<file path="src/rtl/mii_pkg.sv">
// Shared types and constants for the 100BASE MII status link (receive checker and transmit stage).
package mii_pkg;

    typedef enum logic [2:0] {
        ST_IDLE,
        ST_PRE,
        ST_DATA,
        ST_FCS,
        ST_TAIL,
        ST_DROP
    } rx_state_t;

    localparam logic [31:0] CRC32_POLY_REFL = 32'hEDB88320;
    localparam logic [31:0] CRC32_INIT      = 32'hFFFFFFFF;
    localparam logic [31:0] CRC32_RESIDUE   = 32'hDEBB20E3;
    localparam logic [3:0]  PREAMBLE_NIB    = 4'h5;
    localparam logic [3:0]  SFD_NIB         = 4'hD;

endpackage

</file>
<file path="src/rtl/crc32_nibble.sv">
// Combinational reflected CRC-32 step: folds one LSB-first nibble into the running CRC.
module crc32_nibble
    import mii_pkg::*;
(
    input  logic [31:0] i_crc,
    input  logic [3:0]  i_nib,
    output logic [31:0] o_crc
);

    logic [31:0] w_stage [0:4];

    assign w_stage[0] = i_crc ^ {28'd0, i_nib};

    // One shift-and-conditional-xor per input bit, LSB first.
    generate
        for (genvar gi = 0; gi < 4; gi++) begin : g_bit
            assign w_stage[gi+1] = w_stage[gi][0]
                                 ? ({1'b0, w_stage[gi][31:1]} ^ CRC32_POLY_REFL)
                                 :  {1'b0, w_stage[gi][31:1]};
        end
    endgenerate

    assign o_crc = w_stage[4];

endmodule

</file>
<file path="src/rtl/mii_rx_status_check.sv">
// MII receive checker: strips preamble/SFD, captures the status payload and FCS, verifies CRC-32.
// Optional MII_RX_STATS_EN adds saturating good/bad frame counters.
module mii_rx_status_check
    import mii_pkg::*;
#(
    parameter int PAYLOAD_NIB = 16,
    parameter int MIN_PRE_NIB = 7
)
(
    input  logic                     clk_25Mz,
    input  logic                     rst,
    input  logic                     RX_DV,
    input  logic [3:0]               RXD,
    input  logic                     RX_ER,
    output logic [4*PAYLOAD_NIB-1:0] rx_payload,
    output logic [31:0]              rx_crc,
    output logic                     rx_valid,
    output logic                     crc_ok,
    output logic                     frame_err,
    output logic                     check_receive
`ifdef MII_RX_STATS_EN
    ,
    output logic [15:0]              good_cnt,
    output logic [15:0]              bad_cnt
`endif
);

    localparam int PW    = 4 * PAYLOAD_NIB;
    localparam int NIB_W = $clog2(PAYLOAD_NIB > 8 ? PAYLOAD_NIB : 8);

    rx_state_t         r_state;
    rx_state_t         w_state_next;
    logic [3:0]        r_pre_cnt;
    logic [NIB_W-1:0]  r_nib_cnt;
    logic [31:0]       r_crc;
    logic [31:0]       w_crc_next;
    logic [PW-1:0]     r_pay_sh;
    logic [31:0]       r_fcs_sh;
    logic              r_err;
    logic              r_reached_data;

    logic [PW-1:0]     r_rx_payload;
    logic [31:0]       r_rx_crc;
    logic              r_rx_valid;
    logic              r_crc_ok;
    logic              r_frame_err;
    logic              r_check_receive;

    logic              w_issue;
    logic              w_issue_ok;
    logic              w_issue_err;
    logic              w_issue_full;

    crc32_nibble u_crc (
        .i_crc (r_crc),
        .i_nib (RXD),
        .o_crc (w_crc_next)
    );

    always_comb begin
        w_state_next = r_state;
        w_issue      = 1'b0;
        w_issue_ok   = 1'b0;
        w_issue_err  = 1'b0;
        w_issue_full = 1'b0;
        case (r_state)
            ST_IDLE: begin
                if (RX_DV)
                    w_state_next = (RXD == PREAMBLE_NIB) ? ST_PRE : ST_DROP;
            end
            ST_PRE: begin
                if (!RX_DV) begin
                    w_state_next = ST_IDLE;
                    w_issue      = 1'b1;
                    w_issue_err  = 1'b1;
                end else if (RXD == PREAMBLE_NIB) begin
                    w_state_next = ST_PRE;
                end else if (RXD == SFD_NIB && r_pre_cnt >= 4'(MIN_PRE_NIB)) begin
                    w_state_next = ST_DATA;
                end else begin
                    w_state_next = ST_DROP;
                end
            end
            ST_DATA: begin
                if (!RX_DV) begin
                    w_state_next = ST_IDLE;
                    w_issue      = 1'b1;
                    w_issue_err  = 1'b1;
                end else if (r_nib_cnt == NIB_W'(PAYLOAD_NIB - 1)) begin
                    w_state_next = ST_FCS;
                end
            end
            ST_FCS: begin
                if (!RX_DV) begin
                    w_state_next = ST_IDLE;
                    w_issue      = 1'b1;
                    w_issue_err  = 1'b1;
                end else if (r_nib_cnt == NIB_W'(7)) begin
                    w_state_next = ST_TAIL;
                end
            end
            ST_TAIL: begin
                if (!RX_DV) begin
                    w_state_next = ST_IDLE;
                    w_issue      = 1'b1;
                    w_issue_full = 1'b1;
                    w_issue_err  = r_err;
                    w_issue_ok   = !r_err && (r_crc == CRC32_RESIDUE);
                end else begin
                    w_state_next = ST_DROP;
                end
            end
            ST_DROP: begin
                if (!RX_DV) begin
                    w_state_next = ST_IDLE;
                    w_issue      = r_reached_data;
                    w_issue_err  = r_reached_data;
                end
            end
            default: w_state_next = ST_IDLE;
        endcase
    end

    always_ff @(posedge clk_25Mz or posedge rst) begin
        if (rst) begin
            r_state         <= ST_IDLE;
            r_pre_cnt       <= 4'd0;
            r_nib_cnt       <= '0;
            r_crc           <= CRC32_INIT;
            r_pay_sh        <= '0;
            r_fcs_sh        <= 32'd0;
            r_err           <= 1'b0;
            r_reached_data  <= 1'b0;
            r_rx_payload    <= '0;
            r_rx_crc        <= 32'd0;
            r_rx_valid      <= 1'b0;
            r_crc_ok        <= 1'b0;
            r_frame_err     <= 1'b0;
            r_check_receive <= 1'b0;
        end else begin
            r_state    <= w_state_next;
            r_rx_valid <= w_issue;

            if (w_issue) begin
                r_crc_ok    <= w_issue_ok;
                r_frame_err <= w_issue_err;
                if (w_issue_ok)
                    r_check_receive <= 1'b1;
                // Only complete-length frames replace the reported payload/FCS.
                if (w_issue_full) begin
                    r_rx_payload <= r_pay_sh;
                    r_rx_crc     <= r_fcs_sh;
                end
            end

            if (r_state != ST_IDLE && RX_DV && RX_ER)
                r_err <= 1'b1;

            case (r_state)
                ST_IDLE: begin
                    r_pre_cnt      <= 4'd1;
                    r_err          <= 1'b0;
                    r_reached_data <= 1'b0;
                end
                ST_PRE: begin
                    if (RX_DV && RXD == PREAMBLE_NIB && r_pre_cnt != 4'hF)
                        r_pre_cnt <= r_pre_cnt + 4'd1;
                    if (w_state_next == ST_DATA) begin
                        r_crc          <= CRC32_INIT;
                        r_nib_cnt      <= '0;
                        r_reached_data <= 1'b1;
                    end
                end
                ST_DATA: begin
                    if (RX_DV) begin
                        r_pay_sh  <= {RXD, r_pay_sh[PW-1:4]};
                        r_crc     <= w_crc_next;
                        r_nib_cnt <= (r_nib_cnt == NIB_W'(PAYLOAD_NIB - 1)) ? '0 : r_nib_cnt + 1'b1;
                    end
                end
                ST_FCS: begin
                    if (RX_DV) begin
                        r_fcs_sh  <= {RXD, r_fcs_sh[31:4]};
                        r_crc     <= w_crc_next;
                        r_nib_cnt <= r_nib_cnt + 1'b1;
                    end
                end
                ST_TAIL: begin
                    if (RX_DV)
                        r_err <= 1'b1;
                end
                default: ;
            endcase
        end
    end

    assign rx_payload    = r_rx_payload;
    assign rx_crc        = r_rx_crc;
    assign rx_valid      = r_rx_valid;
    assign crc_ok        = r_crc_ok;
    assign frame_err     = r_frame_err;
    assign check_receive = r_check_receive;

`ifdef MII_RX_STATS_EN
    logic [15:0] r_good_cnt;
    logic [15:0] r_bad_cnt;

    always_ff @(posedge clk_25Mz or posedge rst) begin
        if (rst) begin
            r_good_cnt <= 16'd0;
            r_bad_cnt  <= 16'd0;
        end else if (w_issue) begin
            if (w_issue_ok && !w_issue_err) begin
                if (r_good_cnt != 16'hFFFF)
                    r_good_cnt <= r_good_cnt + 16'd1;
            end else if (r_bad_cnt != 16'hFFFF) begin
                r_bad_cnt <= r_bad_cnt + 16'd1;
            end
        end
    end

    assign good_cnt = r_good_cnt;
    assign bad_cnt  = r_bad_cnt;
`endif

endmodule

</file>
<file path="config.mk">
export PLATFORM = ihp-sg13g2
export DESIGN_NAME = mii_rx_status_check
export DESIGN_NICKNAME = d
export VERILOG_FILES = /design/src/rtl/mii_pkg.sv /design/src/rtl/crc32_nibble.sv /design/src/rtl/mii_rx_status_check.sv
export SDC_FILE = /design/constraint.sdc
export NUM_CORES = 1
export LEC_CHECK = 0
export ABC_AREA = 1
export BUFFER_PORTS_ARGS = -buffer_cell sg13g2_buf_2
export CORE_ASPECT_RATIO = 1.2
export CORE_MARGIN = 22
export CORE_UTILIZATION = 32
export DETAILED_ROUTE_END_ITERATION = 10
export GPL_ROUTABILITY_DRIVEN = 0
export GPL_TIMING_DRIVEN = 0
export PLACE_DENSITY = 0.48
export SYNTH_ARGS = -nofsm -noshare
export SYNTH_HDL_FRONTEND = slang
export SYNTH_HIERARCHICAL = 1
export SYNTH_SLANG_ARGS = --single-unit
</file>
<file path="constraint.sdc">
create_clock -name clk_25Mz -period 16.74 [get_ports clk_25Mz]
set_input_delay 4.185 -clock clk_25Mz [delete_from_list [all_inputs] [get_ports clk_25Mz]]
set_output_delay 4.185 -clock clk_25Mz [all_outputs]
set_load 0.03 [all_outputs]
</file>
<file path="ihp-sg13g2_excerpts/config.mk">
# From ihp-sg13g2/config.mk (excerpt)
# A value set with ?= is a default, which the design's own settings replace.
export DONT_USE_CELLS += \
sg13g2_lgcp_1 \
sg13g2_sighold \
sg13g2_slgcp_1 \
sg13g2_dfrbp_2
export IO_PLACER_V ?= Metal2
export IO_PLACER_H ?= Metal3
export MIN_ROUTING_LAYER    ?= Metal2
export MAX_ROUTING_LAYER    ?= Metal5
</file>
<file path="ihp-sg13g2_excerpts/tech.lef">
# From ihp-sg13g2/lef/sg13g2_tech.lef (excerpt)
LAYER Metal1
  TYPE ROUTING ;
  DIRECTION HORIZONTAL ;
  PITCH 0.42 ;
  WIDTH 0.16 ;
END Metal1
LAYER Metal2
  TYPE ROUTING ;
  DIRECTION VERTICAL ;
  PITCH 0.48 ;
  WIDTH 0.20 ;
END Metal2
LAYER Metal3
  TYPE ROUTING ;
  DIRECTION HORIZONTAL ;
  PITCH 0.42 ;
  WIDTH 0.20 ;
END Metal3
LAYER Metal4
  TYPE ROUTING ;
  DIRECTION VERTICAL ;
  PITCH 0.48 ;
  WIDTH 0.20 ;
END Metal4
LAYER Metal5
  TYPE ROUTING ;
  DIRECTION HORIZONTAL ;
  PITCH 0.42 ;
  WIDTH 0.20 ;
END Metal5
# From ihp-sg13g2/lef/sg13g2_stdcell.lef (excerpt)
SITE CoreSite
  CLASS CORE ;
  SIZE 0.48 BY 3.78 ;
END CoreSite
</file>
<file path="ihp-sg13g2_excerpts/setRC.tcl">
# From ihp-sg13g2/setRC.tcl (excerpt)
# Resistance in kohm and capacitance in pF, per um of wire. Final timing uses extracted values instead.
set_layer_rc -layer Metal2 -resistance 2.53519E-03 -capacitance 1.69121E-04
set_layer_rc -layer Metal3 -resistance 1.54329E-03 -capacitance 1.82832E-04
set_layer_rc -layer Metal4 -resistance 6.31424E-04 -capacitance 1.66454E-04
set_layer_rc -layer Metal5 -resistance 6.84051E-04 -capacitance 8.57431E-05
set_wire_rc -signal -resistance 2.07259E-03 -capacitance 1.73072E-04
set_wire_rc -clock -resistance 2.48603E-03 -capacitance 1.44812E-04
</file>
<file path="ihp-sg13g2_excerpts/cells.lib">
/* An excerpt, not the whole library; the values are those that the flow read. It holds, for a
   selection of cell families, the type with the most total area after synthesis of run 1. Some
   cells of the worst setup path after layout of run 1 are included. Some of that path's arcs have
   their delay table, in full. Everything else is left out. */
/* ihp-sg13g2/lib/sg13g2_stdcell_typ_1p20V_25C.lib */
library (sg13g2_stdcell_typ_1p20V_25C) {
  delay_model : table_lookup;
  capacitive_load_unit (1,pf);
  leakage_power_unit : "1pW";
  time_unit : "1ns";
  voltage_unit : "1V";
  nom_temperature : 25;
  nom_voltage : 1.2;
  operating_conditions (sg13g2_stdcell_typ_1p20V_25C) {
    process : 1;
    temperature : 25;
    voltage : 1.2;
  }
  lu_table_template (TIMING_DELAY_7x7ds1) {
    variable_1 : input_net_transition;
    variable_2 : total_output_net_capacitance;
  }
  cell (sg13g2_buf_1) {
    area : 7.2576;
    cell_leakage_power : 110.317;
    pin (X) {
      direction : "output";
      function : "A";
    }
    pin (A) {
      direction : "input";
      capacitance : 0.00226339;
    }
  }
  cell (sg13g2_buf_2) {
    area : 9.072;
    pin (X) {
      direction : "output";
      function : "A";
      timing () {
        related_pin : "A";
        timing_sense : positive_unate;
        timing_type : combinational;
        cell_rise (TIMING_DELAY_7x7ds1) {
          index_1 ("0.0186, 0.0966, 0.174, 0.3294, 0.6408, 1.263, 2.5074");
          index_2 ("0.001, 0.0468, 0.078, 0.1296, 0.216, 0.36, 0.6");
          values ( \
            "0.0560683, 0.126202, 0.169967, 0.241918, 0.362315, 0.562233, 0.895548", \
            "0.0935084, 0.164723, 0.20844, 0.280341, 0.400506, 0.601202, 0.934418", \
            "0.117733, 0.190429, 0.234213, 0.306203, 0.42641, 0.626761, 0.960431", \
            "0.152792, 0.229717, 0.272788, 0.344359, 0.46425, 0.664215, 0.997503", \
            "0.200937, 0.287749, 0.330368, 0.401223, 0.520785, 0.719891, 1.05289", \
            "0.26609, 0.368462, 0.411913, 0.48229, 0.601108, 0.800279, 1.13212", \
            "0.354724, 0.48041, 0.528316, 0.600564, 0.719995, 0.917843, 1.24889" \
          );
        }
      }
    }
    pin (A) {
      direction : "input";
      capacitance : 0.00261926;
    }
  }
  cell (sg13g2_dfrbpq_1) {
    area : 48.9888;
    cell_leakage_power : 510.516;
    pin (Q) {
      direction : "output";
      function : "IQ";
    }
    pin (CLK) {
      direction : "input";
      capacitance : 0.00276968;
    }
    pin (D) {
      direction : "input";
      capacitance : 0.00141962;
    }
    pin (RESET_B) {
      direction : "input";
      capacitance : 0.00508666;
    }
    ff (IQ,IQN) {
      clear : "RESET_B'";
      clocked_on : "CLK";
      next_state : "D";
    }
  }
  cell (sg13g2_inv_1) {
    area : 5.4432;
    cell_leakage_power : 63.0032;
    pin (Y) {
      direction : "output";
      function : "!(A)";
    }
    pin (A) {
      direction : "input";
      capacitance : 0.00286745;
    }
  }
  cell (sg13g2_nand2_1) {
    area : 7.2576;
    cell_leakage_power : 81.2456;
    pin (Y) {
      direction : "output";
      function : "!(A*B)";
      timing () {
        related_pin : "B";
        timing_sense : negative_unate;
        timing_type : combinational;
        cell_fall (TIMING_DELAY_7x7ds1) {
          index_1 ("0.0186, 0.0966, 0.174, 0.3294, 0.6408, 1.263, 2.5074");
          index_2 ("0.001, 0.0234, 0.039, 0.0648, 0.108, 0.18, 0.3");
          values ( \
            "0.0350609, 0.128175, 0.191859, 0.297118, 0.473446, 0.766725, 1.25585", \
            "0.0596944, 0.16506, 0.229528, 0.335047, 0.5114, 0.805367, 1.2942", \
            "0.0739712, 0.196359, 0.264002, 0.370969, 0.547623, 0.84148, 1.33094", \
            "0.0923331, 0.247586, 0.323694, 0.43819, 0.618674, 0.913244, 1.40263", \
            "0.116725, 0.327295, 0.421046, 0.55329, 0.750662, 1.05624, 1.54838", \
            "0.151386, 0.445147, 0.56843, 0.735453, 0.970356, 1.31214, 1.83084", \
            "0.202186, 0.606791, 0.781096, 1.00635, 1.30755, 1.72415, 2.31785" \
          );
        }
      }
    }
    pin (A) {
      direction : "input";
      capacitance : 0.00288593;
    }
    pin (B) {
      direction : "input";
      capacitance : 0.00297812;
    }
  }
  cell (sg13g2_nor2_2) {
    area : 10.8864;
    pin (Y) {
      direction : "output";
      function : "!(A+B)";
      timing () {
        related_pin : "A";
        timing_sense : negative_unate;
        timing_type : combinational;
        cell_rise (TIMING_DELAY_7x7ds1) {
          index_1 ("0.0186, 0.0966, 0.174, 0.3294, 0.6408, 1.263, 2.5074");
          index_2 ("0.001, 0.0234, 0.039, 0.0648, 0.108, 0.18, 0.3");
          values ( \
            "0.0393946, 0.106203, 0.15156, 0.226241, 0.351065, 0.55913, 0.905332", \
            "0.0627281, 0.136898, 0.183051, 0.258155, 0.383367, 0.591488, 0.938075", \
            "0.0745904, 0.16073, 0.209575, 0.286174, 0.411712, 0.620061, 0.966714", \
            "0.0886413, 0.198483, 0.254663, 0.338018, 0.468399, 0.678387, 1.02547", \
            "0.103554, 0.253653, 0.325128, 0.424193, 0.570256, 0.792368, 1.14477", \
            "0.12346, 0.326083, 0.422011, 0.551189, 0.728166, 0.984079, 1.36435", \
            "0.151259, 0.4223, 0.551574, 0.725507, 0.961217, 1.27751, 1.72753" \
          );
        }
      }
    }
    pin (A) {
      direction : "input";
      capacitance : 0.00580332;
    }
    pin (B) {
      direction : "input";
      capacitance : 0.00560432;
    }
  }
  cell (sg13g2_o21ai_1) {
    area : 9.072;
    cell_leakage_power : 126.64;
    pin (Y) {
      direction : "output";
      function : "!((A1+A2)*B1)";
    }
    pin (A1) {
      direction : "input";
      capacitance : 0.00337155;
    }
    pin (A2) {
      direction : "input";
      capacitance : 0.0033406;
    }
    pin (B1) {
      direction : "input";
      capacitance : 0.00320963;
    }
  }
}
</file>
# Yosys cells after proc, flatten, opt, wreduce, memory -nomap -nowiden
# Cells that the tools add are included.
[totals]
in_bits = 8
latch_bits = 0
ram_bits = 0
word_cells = 101
reg_bits = 241
out_inout_bits = 100
mem_count = 0
rom_bits = 0
[op_classes]
n_bitwise = 5
n_div = 0
reduce_logical = 23
mul = 0
mux = 39
order_cmp = 1
addsub = 2
eq_ne = 17
shifts = 0
[op_table]
columns = ["operator", "n"]
rows = [
  ["$mux 32", 6],
  ["$pmux 32 s2", 1],
  ["$not 13->14", 4],
  ["$mux 3", 11],
  ["$eq 32x32->1 const B", 1],
  ["$xor 32x4->32", 1],
  ["$mux 4", 5],
  ["$pmux 3 s6", 1],
  ["$pmux 4 s3", 1],
  ["$reduce_and 2->1", 6],
  ["$eq 3x2->1 const B", 3],
  ["$mux 1", 9],
  ["$add 4x1->4 const B", 2],
  ["$eq 4x3->1 const B", 2],
  ["$eq 4x4->1 const B", 2],
  ["$ne 2x2->1 const B", 4],
  ["$pmux 4 s2", 1],
  ["$eq 3x3->1 const B", 2],
  ["$logic_and 1x1->1", 6],
  ["$pmux 1 s2", 3],
  ["$reduce_bool 3->1", 2],
  ["$ge 4x3->1 const B", 1],
  ["$ne 4x4->1 const B", 1],
  ["$reduce_and 4->1", 1],
  ["10 further kinds", 11],
]

# Depth between registers and ports, before layout
# Gate-level depths: netlist of run 1.
[logic_depth]
ltp_word = 11
depth_mapped = 14
mapped_depth_nobuf = 11

# Modules after synthesis
# The synthesis of run 1 kept the hierarchy.
[by_module_without_submodules]
columns = ["module", "area_each_um2", "cells_each", "instances", "seq_area_each_um2"]
rows = [
  ["mii_rx_status_check", 17752.1, 995, 1, 11806.3],
  ["crc32_nibble", 852.8, 82, 1, 0.0],
]

# Worst setup path before layout of run 1
# OpenSTA, ideal clock, no wires.
[synth_timing]
path_type = "in2reg"
start = "input RX_DV"
end = "register r_nib_cnt[0]"
required_ns = 16.621
setup_ns = 0.119
n_path_buf = 3
arrival_time_ns = 5.022
stages = 12
slack_ns = 11.599
cell_sequence = "buf_8 > inv_1 > nor3_1 > nand3_1 > nand3b_1 > nand2_1 > nand2_2 > nand2_2 > buf_8 > buf_8 > nand2_1 > nand2_1"
[synth_via]
elab_chain_cells = 5
word_cells_on_any_way = 12
cone_classes = "eq/ne (4); mux (7); reduce/logical (1)"
[synth_lines]
columns = ["element", "line_no", "rtl"]
rows = [
  ["start, declared", "mii_rx_status_check.sv:12", "input logic RX_DV,"],
  ["$mux 3, on equally long branches", "--", ""],
  ["$pmux 3 s6 (*)", "mii_rx_status_check.sv:66", "case (r_state)"],
  ["via w_state_next[1]", "mii_rx_status_check.sv:32", "rx_state_t w_state_next;"],
  ["$eq 3x2->1 (*)", "mii_rx_status_check.sv:168", "if (w_state_next == ST_DATA) begin"],
  ["$ne 2x2->1 (no line) (*)", "--", ""],
  ["$reduce_and 4->1 (no line) (*)", "--", ""],
  ["end signal, assigned", "mii_rx_status_check.sv:178", "r_nib_cnt <= (r_nib_cnt == NIB_W'(PAYLOAD_NIB - 1)) ? '0 : r_nib_cnt + 1'b1;"],
  ["end signal, assigned", "mii_rx_status_check.sv:185", "r_nib_cnt <= r_nib_cnt + 1'b1;"],
  ["end, declared", "mii_rx_status_check.sv:34", "logic [NIB_W-1:0] r_nib_cnt;"],
]
# Mark *: on every way through the listed nets, which the timed path passes. The rest lies on a longest branch.
# A chain may end at the register's enable or synchronous reset.

# Worst setup path in the final report of run 1
[layout_timing]
start = "input RXD[3]"
end = "register r_crc[5]"
[layout_via]
elab_chain_cells = 9
word_cells_on_any_way = 19
cone_classes = "eq/ne (4); mux (12); bitwise (1); reduce/logical (2)"
[layout_lines]
columns = ["element", "line_no", "rtl"]
rows = [
  ["start, declared", "mii_rx_status_check.sv:13", "input logic [3:0] RXD,"],
  ["$eq 4x4->1", "mii_rx_status_check.sv:78", "end else if (RXD == SFD_NIB && r_pre_cnt >= 4'(MIN_PRE_NIB)) begin"],
  ["$logic_and 1x1->1", "mii_rx_status_check.sv:78", ""],
  ["$mux 3", "mii_rx_status_check.sv:78", ""],
  ["$mux 3", "mii_rx_status_check.sv:76", "end else if (RXD == PREAMBLE_NIB) begin"],
  ["$mux 3", "mii_rx_status_check.sv:72", "if (!RX_DV) begin"],
  ["$pmux 3 s6", "mii_rx_status_check.sv:66", ""],
  ["$eq 3x2->1", "mii_rx_status_check.sv:168", ""],
  ["$ne 2x2->1 (no line)", "--", ""],
  ["$reduce_and 3->1 (no line)", "--", ""],
  ["end signal, assigned", "mii_rx_status_check.sv:177", "r_crc <= w_crc_next;"],
  ["end signal, assigned", "mii_rx_status_check.sv:184", "r_crc <= w_crc_next;"],
  ["end, declared", "mii_rx_status_check.sv:35", "logic [31:0] r_crc;"],
]
# Several ways; a longest one is shown, not always the timed one. The select of a mux whose other input is x is not followed.

# The excerpt's cells in the synthesized netlist of run 1
[synth_cells_by_type]
columns = ["lib_cell", "n", "total_area_um2"]
rows = [
  ["dfrbpq_1", 241, 11806.3],
  ["nand2_1", 283, 2053.9],
  ["o21ai_1", 179, 1623.9],
  ["inv_1", 142, 772.9],
  ["buf_1", 49, 355.6],
  ["nor2_2", 3, 32.7],
  ["types not in the excerpt (17)", 180, 1959.5],
  ["total", 1077, 18604.8],
]

# Slew, load and delay along the final worst setup path of run 1
# With extracted wires. A load is pins plus wire; the timer also models wire resistance, so a delay can differ from the table's value at that load.
[layout_path_start]
path_type = "in2reg"
port_arrival_ns = 4.1850
[layout_path_arcs]
columns = ["lib_cell", "arc", "edge_in_out", "wire_delay_in_ns", "input_slew_ns", "load_cap_pF", "arc_delay_ns"]
rows = [
  ["buf_2", "A->X", "rise->rise", 0.0001, 0.0002, 0.0364, 0.1005],
  ["inv_1", "A->Y", "rise->fall", 0.0014, 0.0827, 0.0271, 0.1181],
  ["nor3_1", "B->Y", "fall->rise", 0.0003, 0.0956, 0.0086, 0.1645],
  ["nand2_1", "B->Y", "rise->fall", 0.0001, 0.1443, 0.0035, 0.0816],
  ["nand2_1", "A->Y", "fall->rise", 0.0000, 0.0462, 0.0034, 0.0379],
  ["nand2_1", "A->Y", "rise->fall", 0.0000, 0.0339, 0.0114, 0.0796],
  ["nor2_2", "A->Y", "fall->rise", 0.0001, 0.0756, 0.0083, 0.0800],
  ["nand2_1", "A->Y", "rise->fall", 0.0001, 0.0612, 0.0068, 0.0696],
  ["nand2_2", "A->Y", "fall->rise", 0.0000, 0.0556, 0.0311, 0.0799],
  ["nand2_2", "A->Y", "rise->fall", 0.0005, 0.0786, 0.0090, 0.0642],
  ["buf_8", "A->X", "fall->fall", 0.0000, 0.0805, 0.0060, 0.0943],
  ["buf_1", "A->X", "fall->fall", 0.0000, 0.0202, 0.0639, 0.1982],
  ["buf_8", "A->X", "fall->fall", 0.0002, 0.2012, 0.0242, 0.1398],
  ["buf_1", "A->X", "fall->fall", 0.0006, 0.0318, 0.0406, 0.1511],
  ["nand2_1", "A->Y", "fall->rise", 0.0012, 0.1305, 0.0049, 0.0651],
  ["nand2_1", "A->Y", "rise->fall", 0.0000, 0.0501, 0.0046, 0.0556],
]
[layout_capture]
arrival_time_ns = 5.7699
required_ns = 16.9114
slack_ns = 11.1415

==> results of run 1 <==
[registers in the layout, indices dropped and copies added, names as in the netlist]
name / count
check_receive: 1
crc_ok: 1
frame_err: 1
r_crc: 32
r_err: 1
r_fcs_sh: 32
r_nib_cnt: 4
r_pay_sh: 64
r_pre_cnt: 4
r_reached_data: 1
r_state: 3
rx_crc: 32
rx_payload: 64
rx_valid: 1
[report_power, final]
part | internal (mW) | total [mW] | switching [mW]
clock | 0.326 | 0.501 | 0.173
combinational | 0.120 | 0.355 | 0.235
sequential | 0.911 | 0.954 | 0.0427
[critical path, cell delays in order]
cell	delay, ns
buf_2	0.10
inv_1	0.12
nor3_1	0.16
nand2_1	0.08
nand2_1	0.04
nand2_1	0.08
nor2_2	0.08
nand2_1	0.07
nand2_2	0.08
nand2_2	0.06
buf_8	0.09
buf_1	0.20
buf_8	0.14
buf_1	0.15
nand2_1	0.07
nand2_1	0.06
[cell type report]
cell class / count / area (um2) / area share (%)
flip-flops and latches: 241 / 11810 / 53.83
inverters: 144 / 787.5 / 3.590
multi-input cells: 637 / 5523 / 25.18
clock inverters: 1 / 5.443 / 0.02482
repair buffers: 196 / 1615 / 7.362
clock buffers: 42 / 1709 / 7.792
plain buffers: 55 / 488.1 / 2.225
[metrics by stage]
stage / util [%] / power, mW
4_1_cts: 38.25 / 1.827
2_1_floorplan: - / 1.176
3_3_place_gp: 34.12 / 1.327
3_5_place_dp: 35.26 / 1.327
6_report: 38.25 / 1.810
5_1_grt: 38.25 / 1.884
[metal layers]
layer   up-vias  GRT usage (%)  share of wire (%)
Metal1     4065              -                  -
Metal3       38          10.44                 45
Metal5        -              0                  0
Metal2     3518          15.69                 54
Metal4        0              0               0.34
[final timing paths]
check / from / endpoint / slack, ns / cells after the start
max: RXD[3] / r_crc[5]$_DFFE_PP1P_ / 11.14 / 16
min: r_pay_sh[52]$_DFFE_PP0P_ / r_pay_sh[48]$_DFFE_PP0P_ / 0.28 / 2
max reg2reg: r_state[2]$_DFF_PP0_ / r_crc[5]$_DFFE_PP1P_ / 14.84 / 16
min reg2reg: r_pay_sh[52]$_DFFE_PP0P_ / r_pay_sh[48]$_DFFE_PP0P_ / 0.28 / 2
max in group asynchronous: rst / r_crc[17]$_DFFE_PP1P_ / 11.63 / 6
min in group asynchronous: rst / rx_payload[5]$_DFFE_PP0P_ / 4.48 / 4
[cell families (layout without fill, tap and decap cells)]
group           Yosys count  after routing  synth area share [%]
simple gates            407            407                 17.21
flops                   241            241                 63.46
buf+inv                 199            438                 6.856
compound gates          194            194                 9.469
xor+xnor                 26             26                 2.028
mux                      10             10                0.9752
[synthesized netlist by cell type (10+ instances only)]
master / instances
a21oi_1: 14
buf_1: 49
dfrbpq_1: 241
inv_1: 142
mux2_1: 10
nand2_1: 283
nand2_2: 12
nand2b_1: 34
nand3_1: 29
nor2_1: 22
o21ai_1: 179
xnor2_1: 21
==> impl_metrics.csv, run 1 <==
group,metric,value,unit
floorplan,std_cell_rows,69,
finish,nets,1323,
timing,drv_fanout,0,
grt,overflow,0,
floorplan,io_pins,108,
clocking,cts_tree,"built",
timing,skew,0.008415,ns
critical_path,critPathKind,"input port to flip-flop",
synth,synth_top_cell_area_share,63.46,%
timing,clock.fmax,178.6,MHz
synth,syn_area_per_cell,17.27,um2
routing,wl_metal4,133,um
timing,maxSlewViolCount,0,
critical_path,crit_path_end_kind,"flip-flop",
finish,stdcell_area,21930,um2
floorplan,die_w,264.1,um
clocking,htreeDepth,3,
placed_design,dpl_cell_area,20220,um2
synth,netlist_area,18600,um2
synth,synth_nets,1085,
grt,grt_pass1_vias,8364,
grt,grt_max_degree,9,
floorplan,die_h,308.1,um
clocking,clk_latency,0.29,ns
synth,yosysSeqAreaShare,63.46,%
synth,yosysWarningCount,4,
clocking,cts_resized,0,
critical_path,crit_arrival,5.77,ns
timing,setup_viol,0,
clocking,cts_buffer_depth,3,
synth,syn_inst,1077,
routing,routedWlPerCell,29.82,um
critical_path,critPathLaunchType,"input port",
clocking,cts_hold_buf,0,
finish,final_cell_mix,"nand2_1, dfrbpq_1, o21ai_1",
routing,drtIter0Drc,256,
clocking,cts.sinks,241,
floorplan,start_util,32.45,%
finish,syn_to_final_growth,17.90,%
grt,grt_first_pass_wirelength,59570,um
clocking,cts_buffers,40,
timing,tightest_slew,0.5102,ns
finish,drive_gt1_share,13.07,%
status,status,"complete, no violations",
power_and_ir_drop,leakagePower,2328,nW
power_and_ir_drop,vdd_drop_max,1.655,mV
floorplan,num_tap_cells,0,
routing,wl,39250,um
timing,slew_headroom,79.65,%
grt,antenna_found_initial,0,
timing,hold_violations,0,
floorplan,coreArea,57340,um2
routing,vias,7621,
timing,fin_crit,5.598,ns
finish,final_common_cell,"nand2_1",
clocking,clk_pin_slew_worst_paths,0.02,ns
hold_path,min_path_type,"flip-flop to flip-flop",
timing,whs,0.2803,ns
critical_path,required,16.91,ns
placed_design,dp_cells,1273,
finish,fin_cells,1316,
synth,synth-seq-cells,241,
critical_path,crit_path_max_fanout,8,
synth,yosysUniqueCellTypes,23,
finish,n_antenna_cell,0,
synth,synthTopCellsByArea,"dfrbpq_1, nand2_1, o21ai_1",
floorplan,die_area,81380,um2
grt,grt_usage,6.399,%
power_and_ir_drop,cellPowerDensity,82.50,nW/um2
job,drv_cap,0,
timing,min_period_over_period,33.44,%
routing,final_antenna_net_count,0,
timing,rsz0062_at_grt,"no",
placed_design,dp_hpwl,30400,um
routing,avgViaCountPerCell,5.791,
routing,dr_wl_metal3,17750,um
clocking,cts_setup_buffers,0,
placed_design,portBuffers,106,
synth,yosysTopAreaCell,"dfrbpq_1",
synth,ys.flop_type,"dfrbpq_1",
clocking,clockRootBuffer,"buf_8",
routing,drc,0,
finish,n_fill_cell,3642,
routing,metal2_length,21370,um
placed_design,dpl_worst_slack,10.84,ns
timing,fin_tns_setup,0,ns
timing,worst_slack,11.14,ns
routing,dr.pass1.iters,4,
Power figures use the tool's default switching activity.
==> inputs of run 2 (changes only) <==
clock period = 5.3 ns   (was 16.74 ns; I/O delays follow)
==> run 2 against run 1 <==
First-iteration DRC count is 11% higher. Combinational power rose to 3.2 times the previous value. Count of clock-buffer cells in the layout stayed put. Setup slack worse by 8.6 ns. Die area stayed put. Clock skew decreased by 0.0013 ns. Routed wire length down 1.6%. Critical endpoint is now r_crc[31]$_DFFE_PP1P_. Critical path type unchanged.
==> impl_metrics.csv, run 2 (synthesis gave the netlist of run 1 again) <==
group,metric,value,unit
status,status,"complete, no violations",
clocking,cts_buffers,40,
routing,avgViaCountPerCell,5.731,
finish,drive_gt1_share,13.17,%
critical_path,r2r-start,"r_state[2]$_DFF_PP0_",
floorplan,die_h,308.1,um
grt,grt_usage,6.284,%
routing,drc,0,
clocking,clockRootBuffer,"buf_8",
timing,fin_tns_setup,0,ns
critical_path,r2r_setup_slack,3.42,ns
critical_path,cp_slowest_cell,"nor3_1",
hold_path,min_path_type,"flip-flop to flip-flop",
floorplan,io_pins,108,
timing,hold_violations,0,
timing,worst_slack,2.530,ns
floorplan,die_w,264.1,um
timing,fin_crit,2.770,ns
critical_path,critPathKind,"input port to flip-flop",
clocking,clk_pin_slew_worst_paths,0.03,ns
routing,final_antenna_net_count,0,
power_and_ir_drop,cellPowerDensity,260.3,nW/um2
job,drv_cap,0,
floorplan,die_area,81380,um2
grt,grt_pass1_vias,8233,
grt,overflow,0,
power_and_ir_drop,vdd_drop_max,5.057,mV
hold_path,hp-start,"r_pay_sh[60]$_DFFE_PP0P_",
timing,clock.fmax,361.0,MHz
finish,n_antenna_cell,0,
floorplan,std_cell_rows,69,
finish,regArea,11810,um2
routing,wl,38620,um
timing,drv_fanout,0,
floorplan,start_util,32.45,%
routing,dr.pass1.iters,4,
clocking,cts.sinks,241,
timing,setup_viol,0,
timing,maxSlewViolCount,0,
placed_design,portBuffers,106,
floorplan,coreArea,57340,um2
critical_path,critPathLaunchType,"input port",
grt,grt_max_degree,9,
floorplan,num_tap_cells,0,
clocking,cts_tree,"built",
critical_path,cp_num_buf_inv,6,
timing,slew_headroom,79.53,%
critical_path,crit_path_max_fanout,8,
clocking,cts_buffer_depth,3,
routing,vias,7531,
clocking,cts_resized,0,
critical_path,cpMostUsedCell,"nand2_1",
routing,routedWlPerCell,29.39,um
critical_path,path_cells,"buf_2 > inv_1 > nor3_1 > nand2_1 > nand2_1 > nand2_1 > nor2_2 > nand2_1 > nand2_2 > nand2_2 > buf_8 > buf_1 > buf_8 > buf_1 > nand2_1 > nand2_1",
critical_path,crit_arrival,2.94,ns
power_and_ir_drop,leakagePower,2334,nW
placed_design,dpl_worst_slack,2.235,ns
critical_path,crit_family,"simple AND/OR/NAND/NOR gates",
finish,n_fill_cell,3612,
finish,multiInputGateArea,5523,um2
critical_path,required,5.47,ns
grt,grt_first_pass_wirelength,58550,um
clocking,cts_setup_buffers,0,
finish,nets,1321,
critical_path,worstSetupStartpoint,"RXD[3]",
timing,skew,0.007163,ns
finish,final_common_cell,"nand2_1",
clocking,clk_latency,0.29,ns
clocking,htreeDepth,3,
finish,syn_to_final_growth,17.83,%
timing,rsz0062_at_grt,"no",
routing,drtIter0Drc,283,
placed_design,dp_hpwl,29710,um
finish,final_cell_mix,"nand2_1, dfrbpq_1, o21ai_1",
clocking,cts_hold_buf,0,
timing,min_period_over_period,52.26,%
grt,antenna_found_initial,0,
critical_path,crit_path_end_kind,"flip-flop",
critical_path,critPathMaxStageDelay,0.19,ns
timing,tightest_slew,0.5132,ns
## run 2: final timing paths
kind / end / depth (start not counted)
min reg2reg: r_pay_sh[56]$_DFFE_PP0P_ / 2
max: r_crc[31]$_DFFE_PP1P_ / 16
min: r_pay_sh[56]$_DFFE_PP0P_ / 2
min in group asynchronous: r_crc[18]$_DFFE_PP1P_ / 3
max in group asynchronous: r_fcs_sh[7]$_DFFE_PP0P_ / 6
max reg2reg: r_nib_cnt[0]$_DFFE_PP0P_ / 16
## run 2: metal layers
layer   track usage [%]  share of wire [%]  wire [um]  vias up
Metal1                -                  -          -     4073
Metal2            15.18                 53      20570     3414
Metal3            10.44                 46      17800       44
Metal4                0               0.64        246        0
Metal5                0                  0          0        -
## run 2: layout make-up
class	instances	share of cell area [%]
timing repair buffer	194	7.300
clock inverter	1	0.02483
sequential	241	53.86
clock buffer	42	7.797
inverter	144	3.600
multi-input combinational	637	25.19
buffer	55	2.226
## run 2: through the flow
step	hold WS (ns)	area, um2	power (mW)	utilization [%]	instances
final	0.2811	21920	5.706	38.23	1314
after global routing	0.2929	21920	5.950	38.23	1314
after CTS	0.2804	21920	5.771	38.23	1314
after detailed placement	0.2762	20210	4.185	35.24	1271
after global placement	0.2719	19570	4.164	34.13	1183
after floorplan	0.2645	18610	3.695	-	1077
## run 2: tightest hold or removal path, cell delays in order (launching register included)
cell	delay, ns
dfrbpq_1	0.17
nand2_1	0.04
o21ai_1	0.04
## run 2: where the power goes
group	switching (mW)	internal, mW	total [mW]
clock	0.544	1.03	1.57
sequential	0.136	2.88	3.01
combinational	0.739	0.379	1.12
total	1.42	4.28	5.71
==> inputs of run 3 (changes only) <==
PLACE_DENSITY = 0.5   (was 0.48)
clock period = 2.31 ns   (was 5.3 ns; I/O delays follow)
==> run 3 against run 2 <==
Via count rose by 2.3%. Critical path type unchanged. Register-to-register slack got worse by 2.9 ns. Sequential share of layout area fell by 0.062 points. Total power rose by 130%. Global-route usage rose by 0.13 points. Setup slack got worse by 2.2 ns. Sequential cell count did not move. Clock power rose by 130%. First-iteration DRC count rose by 18%.
==> impl_metrics.csv, run 3 (synthesis gave the netlist of run 1 again) <==
group,metric,value,unit
critical_path,critPathKind,"input port to flip-flop",
routing,avgViaCountPerCell,5.849,
clocking,clockRootBuffer,"buf_8",
finish,n_fill_cell,3629,
grt,grt_pass1_vias,8310,
floorplan,std_cell_rows,69,
floorplan,coreArea,57340,um2
clocking,cts_tree,"built",
routing,drtIter0Drc,334,
clocking,cts.sinks,241,
clocking,cts_resized,0,
critical_path,critPathLaunchType,"input port",
finish,final_common_cell,"nand2_1",
finish,regArea,11810,um2
floorplan,die_w,264.1,um
timing,min_period_over_period,83.81,%
finish,multiInputGateArea,5523,um2
finish,final_cell_mix,"nand2_1, dfrbpq_1, o21ai_1",
power_and_ir_drop,leakagePower,2337,nW
critical_path,crit_path_max_fanout,8,
critical_path,crit_arrival,2.11,ns
floorplan,io_pins,108,
timing,clock.fmax,516.5,MHz
timing,whs,0.2838,ns
grt,grt_max_degree,9,
critical_path,crit_path_end_kind,"flip-flop",
grt,grt_usage,6.415,%
routing,vias,7703,
placed_design,dpl_worst_slack,0.05980,ns
timing,fin_crit,1.936,ns
clocking,cts_setup_buffers,0,
hold_path,min_path_type,"flip-flop to flip-flop",
finish,drive_gt1_share,13.14,%
timing,hold_violations,0,
finish,nets,1324,
routing,wl_metal4,474,um
routing,dr_wl_metal3,16990,um
power_and_ir_drop,design_power_total,13.10,mW
floorplan,start_util,32.45,%
hold_path,holdPathStages,2,
timing,skew,0.007059,ns
timing,slew_headroom,80.04,%
floorplan,num_tap_cells,0,
grt,antenna_found_initial,0,
timing,maxSlewViolCount,0,
clocking,cts_buffer_depth,3,
timing,setup_viol,0,
finish,syn_to_final_growth,17.96,%
timing,worst_slack,0.3740,ns
routing,final_antenna_net_count,0,
status,status,"complete, no violations",
floorplan,die_h,308.1,um
finish,n_antenna_cell,0,
power_and_ir_drop,vdd_drop_max,6.650,mV
grt,grt_first_pass_wirelength,59590,um
routing,drc,0,
critical_path,required,2.48,ns
timing,tightest_slew,0.5005,ns
clocking,clk_latency,0.30,ns
clocking,clk_pin_slew_worst_paths,0.03,ns
power_and_ir_drop,cellPowerDensity,596.7,nW/um2
grt,overflow,0,
job,drv_cap,0,
critical_path,rr_worst_depth,15,
routing,metal2_length,21780,um
clocking,htreeDepth,3,
routing,routedWlPerCell,29.80,um
clocking,cts_hold_buf,0,
routing,wl,39240,um
placed_design,portBuffers,106,
floorplan,die_area,81380,um2
routing,dr.pass1.iters,4,
placed_design,dp_hpwl,29830,um
timing,rsz0062_at_grt,"no",
timing,drv_fanout,0,
clocking,cts_buffers,40,
run 3: changes by cell type in the layout (fill, tap and decap cells not counted):
cell	before	now
inv_4	0	1
buf_1	137	140
inv_2	3	2
run 3: cell type report:
cell class,count,share of cell area [%]
multi-input combinational,637,25.17
inverter,144,3.613
clock inverter,1,0.02480
sequential,241,53.79
clock buffer,42,7.788
buffer,55,2.224
timing repair buffer,197,7.391
run 3: layer usage:
metal   global-route usage (%)  vias up  share of wire, %
Metal4                       0        0               1.2
Metal1                       -     4068                 -
Metal3                   9.924       76                43
Metal5                       0        -                 0
Metal2                   16.43     3559                56
run 3: final timing paths:
path                                           from                         end  slack (ns)
max                                          RXD[3]       r_crc[30]$_DFFE_PP1P_        0.37
min                        r_pay_sh[52]$_DFFE_PP0P_    r_pay_sh[48]$_DFFE_PP0P_        0.28
max reg2reg                    r_state[0]$_DFF_PP0_    r_nib_cnt[0]$_DFFE_PP0P_        0.51
min reg2reg                r_pay_sh[52]$_DFFE_PP0P_    r_pay_sh[48]$_DFFE_PP0P_        0.28
max in group asynchronous                       rst     r_fcs_sh[5]$_DFFE_PP0P_        0.85
min in group asynchronous                       rst  rx_payload[58]$_DFFE_PP0P_        0.99
run 3: worst max-delay path, cell delays in order:
cell and delay (ns):
buf_2 0.09, inv_1 0.12, nor3_1 0.16, nand2_1 0.08
nand2_1 0.04, nand2_1 0.09, nor2_2 0.08, nand2_1 0.07
nand2_2 0.07, nand2_2 0.06, buf_8 0.10, buf_1 0.18
buf_8 0.13, buf_1 0.15, nand2_1 0.06, nand2_1 0.05
run 3: stage by stage:
step	TNS [ns]	utilization [%]	std cells	cell area, um2
global placement	-32.23	34.13	1183	19570
global route	0	38.28	1317	21950
detailed placement	0	35.29	1274	20230
floorplan	0	-	1077	18610
CTS	0	38.28	1317	21950
finish	0	38.28	1317	21950
run 3: power by group:
group / switching (mW) / total, mW / internal [mW]
Sequential: 0.316 / 6.92 / 6.60
Combinational: 1.69 / 2.56 / 0.869
Clock: 1.26 / 3.62 / 2.36
